[config.mk]
export PLATFORM = ihp-sg13g2
export DESIGN_NAME = uart_rx
export DESIGN_NICKNAME = d
export VERILOG_FILES = /design/src/rtl/uart_rx.sv
export SDC_FILE = /design/constraint.sdc
export NUM_CORES = 1
export LEC_CHECK = 0
export BUFFER_PORTS_ARGS = -buffer_cell sg13g2_buf_2
export CAP_MARGIN = 15
export CELL_PAD_IN_SITES_DETAIL_PLACEMENT = 1
export CELL_PAD_IN_SITES_GLOBAL_PLACEMENT = 1
export CORE_MARGIN = 24
export CORE_UTILIZATION = 29
export DETAILED_ROUTE_END_ITERATION = 16
export PLACE_DENSITY_LB_ADDON = 0.2
export SYNTH_ARGS = -nofsm -noshare
export SYNTH_HDL_FRONTEND = slang
export SYNTH_SLANG_ARGS = --single-unit
[constraint.sdc]
create_clock -name clk -period 2 [get_ports clk]
set_input_delay 0.3 -clock clk [delete_from_list [all_inputs] [get_ports clk]]
set_output_delay 0.3 -clock clk [all_outputs]
set_load 0.1 [all_outputs]
[src/rtl/uart_rx.sv]
// 8N1 UART receiver: 2-flop synchroniser, mid-bit sampling, stop-bit check.
// Good bytes get a 1-cycle rx_valid; a low stop bit gives frame_err and waits out a break.
module uart_rx #(
    parameter int CLK_FREQ  = 27000000,
    parameter int BAUD_RATE = 115200
) (
    input  logic       clk,
    input  logic       rst_n,
    input  logic       rx,
    output logic [7:0] rx_data,
    output logic       rx_valid,
    output logic       rx_busy,
    output logic       frame_err
);

    localparam int DIV_CNT  = CLK_FREQ / BAUD_RATE;
    localparam int HALF_CNT = DIV_CNT / 2;
    localparam logic [15:0] DIV_LAST  = 16'(DIV_CNT - 1);
    localparam logic [15:0] HALF_LAST = 16'(HALF_CNT - 1);

    typedef enum logic [2:0] {
        IDLE,
        START,
        DATA,
        STOP,
        BREAK
    } state_t;

    state_t      state_q, state_d;
    logic        rx_m_q, rx_s_q;
    logic [15:0] div_q, div_d;
    logic [2:0]  bit_q, bit_d;
    logic [7:0]  shift_q, shift_d;
    logic [7:0]  data_q, data_d;
    logic        valid_q, valid_d;
    logic        ferr_q, ferr_d;

    always_ff @(posedge clk or negedge rst_n) begin
        if (!rst_n) begin
            rx_m_q  <= 1'b1;
            rx_s_q  <= 1'b1;
            state_q <= IDLE;
            div_q   <= '0;
            bit_q   <= '0;
            shift_q <= '0;
            data_q  <= '0;
            valid_q <= 1'b0;
            ferr_q  <= 1'b0;
        end else begin
            rx_m_q  <= rx;
            rx_s_q  <= rx_m_q;
            state_q <= state_d;
            div_q   <= div_d;
            bit_q   <= bit_d;
            shift_q <= shift_d;
            data_q  <= data_d;
            valid_q <= valid_d;
            ferr_q  <= ferr_d;
        end
    end

    always_comb begin
        state_d = state_q;
        div_d   = div_q;
        bit_d   = bit_q;
        shift_d = shift_q;
        data_d  = data_q;
        valid_d = 1'b0;
        ferr_d  = 1'b0;
        unique case (state_q)
            IDLE: begin
                if (!rx_s_q) begin
                    state_d = START;
                    div_d   = '0;
                end
            end
            START: begin
                if (div_q == HALF_LAST) begin
                    div_d   = '0;
                    bit_d   = '0;
                    state_d = rx_s_q ? IDLE : DATA;
                end else begin
                    div_d = div_q + 16'd1;
                end
            end
            DATA: begin
                if (div_q == DIV_LAST) begin
                    div_d   = '0;
                    shift_d = {rx_s_q, shift_q[7:1]};
                    if (bit_q == 3'd7) state_d = STOP;
                    else               bit_d   = bit_q + 3'd1;
                end else begin
                    div_d = div_q + 16'd1;
                end
            end
            STOP: begin
                if (div_q == DIV_LAST) begin
                    div_d = '0;
                    if (rx_s_q) begin
                        data_d  = shift_q;
                        valid_d = 1'b1;
                        state_d = IDLE;
                    end else begin
                        ferr_d  = 1'b1;
                        state_d = BREAK;
                    end
                end else begin
                    div_d = div_q + 16'd1;
                end
            end
            BREAK: begin
                // Held-low line must return high before a new frame is armed
                if (rx_s_q) state_d = IDLE;
            end
            default: state_d = IDLE;
        endcase
    end

    assign rx_data   = data_q;
    assign rx_valid  = valid_q;
    assign frame_err = ferr_q;
    assign rx_busy   = (state_q != IDLE);

endmodule
==> results of run 1 <==
[placed cells by master (no fill, tap or decap), types with 3 or more instances in the layout]
cell type / netlist / layout
sg13g2_a21o_1: 4 / 4
sg13g2_a21oi_1: 5 / 5
sg13g2_and2_1: 3 / 3
sg13g2_buf_1: 1 / 12
sg13g2_buf_2: 1 / 14
sg13g2_buf_4: 0 / 9
sg13g2_dfrbpq_1: 42 / 42
sg13g2_inv_1: 12 / 18
sg13g2_mux2_1: 16 / 16
sg13g2_nand2_1: 14 / 14
sg13g2_nand3_1: 9 / 9
sg13g2_nand4_1: 6 / 6
sg13g2_nor2_1: 21 / 21
sg13g2_nor2b_1: 7 / 7
sg13g2_nor3_1: 9 / 9
sg13g2_nor4_1: 4 / 4
sg13g2_nor4_2: 3 / 3
sg13g2_o21ai_1: 9 / 9
sg13g2_xnor2_1: 13 / 13
[final timing paths]
kind                             from    endpoint  slack, ns  cells after the start
min in group asynchronous       rst_n  state_q[0]       0.44                      2
setup / recovery           state_q[1]  rx_data[6]       0.57                      5
max in group asynchronous       rst_n  rx_data[7]       1.22                      3
setup reg to reg           state_q[1]  rx_data[6]       0.57                      5
hold reg to reg                rx_m_q      rx_s_q       0.20                      0
hold / removal                     rx      rx_m_q       0.18                      2
[metrics by stage]
step	area [um2]	power [uW]	worst slack [ns]
after global placement	3870	1450	0.580
after CTS	4030	1830	0.554
final	4030	1810	0.568
after detailed placement	3870	1450	0.581
after global routing	4030	1890	0.453
after floorplan	3720	1370	0.797
[cell type report]
class / instances / area [um2]
repair buffers: 26 / 214
clock inverters: 6 / 32.7
multi-input cells: 137 / 1520
inverters: 13 / 72.6
flip-flops and latches: 42 / 2060
clock buffers: 9 / 131
fillers: 872 / 8330
[cells by family after synthesis]
kind of cell	after synthesis	synth area share, %
XOR/XNOR	14	5.47
flip-flops	42	55.3
buffers and inverters	17	3.66
AO/OA/AOI/OAI	22	6.15
multiplexers	16	7.81
AND/OR/NAND/NOR	85	21.6
[state kept, by name, summed over array words and instances, names as in the netlist]
signal	cells
rx_m_q	1
shift_q	8
state_q	3
rx_s_q	1
rx_data	8
frame_err	1
div_q	16
bit_q	3
rx_valid	1
[worst max-delay path: cells and delay by family, from the launching register on]
family                 cells  cell delay [ns]
buffers and inverters      1             0.24
DFF                        1             0.26
muxes                      1             0.21
and+or+nand+nor            3             0.60
[metal layers]
metal	vias to the layer above	share of wire (%)
Metal2	651	51
Metal1	783	-
Metal5	-	0
Metal3	5	49
Metal4	0	0.34
[power by group through the flow]
stage | logic, uW | clock network (uW) | registers, uW
after floorplan | 147 | 0 | 1220
after detailed placement | 223 | 0 | 1220
after global routing | 249 | 434 | 1210
after CTS | 225 | 393 | 1210
final | 219 | 379 | 1210
after global placement | 226 | 0 | 1220
==> impl_summary.log, run 1 <==
[metrics] final-layout setup total negative slack: 0 ns
[metrics] Metal2 layer usage reported by global route: 7.96%
[metrics] Pins Over Slew Limit: 0
[metrics] final core utilization: 32.6%
[metrics] root buf cell: sg13g2_buf_4
[metrics] standard cell with the maximum stage delay on the critical path: sg13g2_dfrbpq_1
[metrics] CP required: around 2.1 ns
[metrics] Worst IR Drop VDD: 2.53 mV
[metrics] Internal Pwr Total: between 1000 and 1500 uW
[metrics] worst hold margin: 0.175 ns
[metrics] leakage power summed over all cells: 0.516 uW
[metrics] Skew-Pair Late Insertion Delay: about 0.23 ns
[metrics] top-area cell type share of the netlist area: 55.3%
[metrics] Metal2 routed wirelength after detailed routing: ~3100 um
[metrics] RePlAce Congestion: 0.483
[metrics] Relative slew margins: a little under nine tenths
[metrics] most instantiated cells after synthesis: sg13g2_dfrbpq_1, sg13g2_nor2_1, sg13g2_mux2_1, sg13g2_nand2_1, sg13g2_xnor2_1
[metrics] placed cell count: ~220
[metrics] final setup violation count: 0
[metrics] dominant synthesized flop cell: sg13g2_dfrbpq_1
[metrics] area of the die: roughly 26000 um2
[metrics] largest fanout of any net on the critical path: 8
[metrics] Metal3 wire len: 3020 um
[metrics] unrepaired setup endpoints after global routing: no
[metrics] routed via count: ~1400
[metrics] Final Hold Fails: 0
[metrics] share of total power in the clock network: around a fifth
[metrics] post-route antenna net violation count: 0
[metrics] global-route total usage across every layer: 3.51%
[metrics] area added between synthesis and finish: 8.44%
[metrics] I/O pin count: 14
[metrics] Antenna Cells: 0
[metrics] data arrival time of the worst path: 1.54 ns
[metrics] post-synthesis cell area: 3720 um2
[metrics] Metal4 usage: less than 1%
[metrics] first-pass GRT wire length: 10200 um
[metrics] Cell Rows: 29
[metrics] number of buffers inserted by hold repair at cts: 0
[metrics] max-fanout violation count: 0
[metrics] maximum buffer depth of the clock tree: 2
[metrics] TritonCTS clock tree: built
[metrics] PD cells: 448 nW/um2
[metrics] fraction of final layout cells sized beyond drive strength 1: a little over an eighth
[metrics] switching power as a share of total power: 21.4%
[metrics] combinational fraction of design power: 12.1%
[metrics] number of storage elements in the synthesis netlist: 42
[metrics] clock period minus worst slack: 1.43 ns
[metrics] overall overflow remaining after global route: 0
[metrics] Die W: 161 um
[metrics] Worst Setup Start Kind: flip-flop
[metrics] clock-pin slew of the registers on the worst-case setup and hold paths: around 0.05 ns
[metrics] count of yosys warnings during synthesis: 1
[metrics] max_cap viols: 0
[metrics] most frequent cell after synthesis: sg13g2_dfrbpq_1
[metrics] Synth cell types: 30
[metrics] fmax: 698 MHz
[metrics] Final period util: a little under three quarters
[metrics] post-route DRC violation count: 0
[metrics] Post-Layout Cell Count: 233
[metrics] number of buffers added by the clock tree synthesis step: 9
[metrics] clock skew after layout: between 0.007 and 0.008 ns
[metrics] slew at the pin closest to its max-slew limit: 0.351 ns
[metrics] post-synth net total: 199
[metrics] initial core utilization: 30.1%
[metrics] Metal4 Routed Length: 21 um
[metrics] net switching component of the power: slightly below 400 uW
[metrics] detailed router's first-iteration violation count: 43
[metrics] Floorplan Core Area: ~12000 um2
[metrics] cells traversed along the worst timing path: nor2b_1 > nand3_1 > nor4_2 > buf_1 > mux2_1
[metrics] number of well taps: 0
[metrics] Chip Height: 161 um
[metrics] setup repair bufs after CTS: 0
[metrics] largest cells by area after synthesis: sg13g2_dfrbpq_1, sg13g2_mux2_1, sg13g2_xnor2_1, sg13g2_nor2_1, sg13g2_nand2_1
[metrics] Port Buf Inserts: 13
[metrics] vias in the first global route: 1634
[metrics] htree depth: 3
[metrics] total clock sinks: 42
[metrics] endpoint class of the critical path: flip-flop
[metrics] cells after synthesis: 196
[metrics] post-synthesis cell type with the largest combined area: sg13g2_dfrbpq_1
[metrics] number of detailed-route iterations in the first pass: 4
[metrics] most used routing layer: Metal2
[metrics] sequential cell fraction of total power: 66.9%
[metrics] worst min-delay path class: in -> reg
[metrics] proportion of synthesized chip area in sequential cells: 55.3%
[metrics] CP Class: reg -> reg
[metrics] total of cells resized after clock tree synthesis: 0
[metrics] post-layout net count: 232
[metrics] largest net degree at the start of global routing: 9
[metrics] mean area per synthesized cell: 19.0 um2
[metrics] delay of the slowest critical-path stage: 0.26 ns
[metrics] global routing usage on Metal3: around 6.2%
[metrics] initial antenna violation count: 0
[metrics] overall routed net length: 6160 um
[metrics] post-detailed-route via-to-cell ratio: approximately 6
[metrics] sum of net half-perimeters after detailed placement: 4560 um
[metrics] run status: finished, final reports clean
[metrics] wire per inst: 26.4 um
(Power assumes the default switching activity.)
==> inputs of run 2 (changes only) <==
==> constraint.sdc (replaced) <==
create_clock -name clk -period 1.2 [get_ports clk]
set_input_delay 0.18 -clock clk [delete_from_list [all_inputs] [get_ports clk]]
set_output_delay 0.18 -clock clk [all_outputs]
set_load 0.1 [all_outputs]
==> impl_summary.log, run 2 (same netlist as run 1, synthesis figures left out) <==
[metrics] initial core utilization: 30.1% (unchanged)
[metrics] post-detailed-route via-to-cell ratio: 5.93 (-4.1%)
[metrics] Reg area: 2060 um2 (+0.26%)
[metrics] htree depth: 3 (unchanged)
[metrics] data arrival time of the worst path: 1.30 ns (-0.24 ns)
[metrics] filler cell count in the final layout: 882 (+1.1%)
[metrics] startpoint of the most critical setup path: div_q[2]
[metrics] run status: finished, final reports clean
[metrics] delay of the slowest critical-path stage: 0.21 ns (-0.05 ns)
[metrics] most common library cell in the layout ignoring fill and taps: sg13g2_buf_1
[metrics] RePlAce Congestion: 0.491 (+1.6%)
[metrics] unrepaired setup endpoints after global routing: yes
[metrics] endpoint class of the critical path: flip-flop
[metrics] TritonCTS clock tree: built
[metrics] Worst IR Drop VDD: 4.48 mV (+77%)
[metrics] worst setup slack before clock tree synthesis: -0.00187 ns (-0.583 ns)
[metrics] multi-input gate area in the final layout: 1590 um2 (+4.2%)
[metrics] cell count of the worst hold path: 2 (unchanged)
[metrics] final setup violation count: 0 (unchanged)
[metrics] clock period minus worst slack: 1.19 ns (-0.241 ns)
[metrics] number of buffers inserted by hold repair at cts: 0 (unchanged)
[metrics] initial antenna violation count: 0 (unchanged)
[metrics] post-layout net count: 281 (+21%)
[metrics] standard cell with the maximum stage delay on the critical path: sg13g2_dfrbpq_2
[metrics] fmax: 839 MHz (+20%)
[metrics] setup slack of the critical path after layout: 0.00860 ns (-0.559 ns)
[metrics] largest fanout of any net on the critical path: 5 (-3)
[metrics] post-route antenna net violation count: 0 (unchanged)
[metrics] CP Class: reg -> reg
[metrics] Die W: 161 um (unchanged)
[metrics] global-route total usage across every layer: 3.77% (+0.26 points)
[metrics] cell with the most instances on the worst path: sg13g2_buf_4
[metrics] Top delay family on crit path: simple AND/OR/NAND/NOR gates
[metrics] max_cap viols: 0 (unchanged)
[metrics] Final period util: 99.3% (+28 points)
[metrics] area of the die: 26000 um2 (unchanged)
[metrics] Antenna Cells: 0 (unchanged)
[metrics] slew at the pin closest to its max-slew limit: 0.251 ns (-0.100 ns)
[metrics] first-pass GRT wire length: 11000 um (+8.7%)
[metrics] area added between synthesis and finish: 22.7%
[metrics] most frequent cells in the layout: sg13g2_buf_1, sg13g2_dfrbpq_1, sg13g2_buf_2
[metrics] largest net degree at the start of global routing: 9 (unchanged)
[metrics] maximum buffer depth of the clock tree: 2 (unchanged)
[metrics] Port Buf Inserts: 13 (unchanged)
[metrics] number of detailed-route iterations in the first pass: 4 (unchanged)
[metrics] sink of the worst hold path: rx_m_q
[metrics] sum of net half-perimeters after detailed placement: 4960 um (+8.7%)
[metrics] cells traversed along the worst timing path: buf_1 > and4_1 > nand4_1 > buf_4 > buf_4 > nor4_2 > xnor2_1 > nor2_1
[metrics] Chip Height: 161 um (unchanged)
[metrics] leakage power summed over all cells: 0.482 uW (-6.6%)
[metrics] fraction of final layout cells sized beyond drive strength 1: 22.7% (+9.4 points)
[metrics] Critical R2R Capture: div_q[14]
[metrics] clock skew after layout: 0.00769 ns (+0.000525 ns)
[metrics] detailed router's first-iteration violation count: 67 (+56%)
[metrics] clock-pin slew of the registers on the worst-case setup and hold paths: 0.05 ns (about the same)
[metrics] worst hold margin: 0.0516 ns (-0.124 ns)
[metrics] start of the worst register-to-register path: div_q[2]
[metrics] Worst Setup Start Kind: flip-flop
[metrics] max-fanout violation count: 0 (unchanged)
[metrics] total buffers and inverters traversed by the critical path: 3 (+2)
[metrics] max reg flops: 16 (unchanged)
[metrics] Top reg by flops: div_q
[metrics] Final Hold Fails: 0 (unchanged)
[metrics] Relative slew margins: 90.0% (+4.0 points)
[metrics] Cell Rows: 29 (unchanged)
[metrics] Overall Power: 3180 uW (+76%)
[metrics] Pins Over Slew Limit: 0 (unchanged)
[metrics] routed via count: 1671 (+16%)
[metrics] Skew-Pair Late Insertion Delay: 0.23 ns (about the same)
[metrics] root buf cell: sg13g2_buf_4
[metrics] post-route DRC violation count: 0 (unchanged)
[metrics] I/O pin count: 14 (unchanged)
[metrics] PD cells: 696 nW/um2 (+55%)
[metrics] worst-case reg-to-reg path depth: 8 (+3)
[metrics] startpoint of the lowest-slack hold path: rx
[metrics] total clock sinks: 42 (unchanged)
[metrics] vias in the first global route: 1803 (+10%)
[metrics] CP required: 1.31 ns (-0.80 ns)
[metrics] overall routed net length: 7050 um (+15%)
[metrics] final-layout setup total negative slack: 0 ns (unchanged)
[metrics] worst min-delay path class: in -> reg
[metrics] number of well taps: 0 (unchanged)
[metrics] Floorplan Core Area: 12400 um2 (unchanged)
[metrics] overall overflow remaining after global route: 0 (unchanged)
[metrics] number of buffers added by the clock tree synthesis step: 9 (unchanged)
[metrics] wire per inst: 25.0 um (-5.4%)
[metrics] register-to-register path setup slack: 0.009 ns (-0.56 ns)
run 2: cell count changes in the layout (fill, tap and decap cells not counted), sizes merged:
cell and change:
buf +49
run 2: layout make-up:
class                      instances  share of cell area, %
timing repair buffer              75                   14.7
clock buffer                       9                   2.86
inverter                          13                   1.67
clock inverter                     6                  0.716
multi-input combinational        137                   34.8
sequential                        42                   45.2
run 2: per-layer routing:
metal	vias up	GRT usage, %	wire, um
Metal1	882	-	-
Metal4	0	0.122	194
Metal2	760	9.10	3790
Metal5	-	0	0
Metal3	29	6.17	3060
run 2: where the power goes:
| group | internal [uW] | switching, uW |
|---|---|---|
| clock | 291 | 330 |
| sequential | 1970 | 40.1 |
| combinational | 210 | 332 |
| total | 2470 | 703 |
run 2: how the worst max path moves through the flow:
stage	endpoint	slack, ns	cells after the start
floorplan	rx_data[0]	0.09	5
global placement	bit_q[2]	0.01	7
detailed placement	bit_q[2]	-0.002	7
CTS	rx_data[6]	0.0007	5
global route	div_q[14]	-0.07	8
finish	div_q[14]	0.009	8
run 2: metrics by stage:
step | cell area (um2) | utilization [%] | instances
5_1_grt | 4560 | 36.9 | 282
6_report | 4560 | 36.9 | 282
2_1_floorplan | 3720 | - | 196
4_1_cts | 4320 | 34.9 | 263
3_3_place_gp | 4150 | 33.6 | 248
3_5_place_dp | 4150 | 33.6 | 248
run 2: worst reg2reg max path: stages (launching register included):
cell and delay (ns):
sg13g2_dfrbpq_2 0.21, sg13g2_buf_1 0.08, sg13g2_and4_1 0.16, sg13g2_nand4_1 0.12, sg13g2_buf_4 0.13, sg13g2_buf_4 0.08, sg13g2_nor4_2 0.14, sg13g2_xnor2_1 0.12
sg13g2_nor2_1 0.04
run 2: timing repair:
item	CTS	global route
gates resized for setup	2	18
pin swaps	3	15
cloned	0	0
setup buffers	0	19
endpoints found under the setup margin	10	38
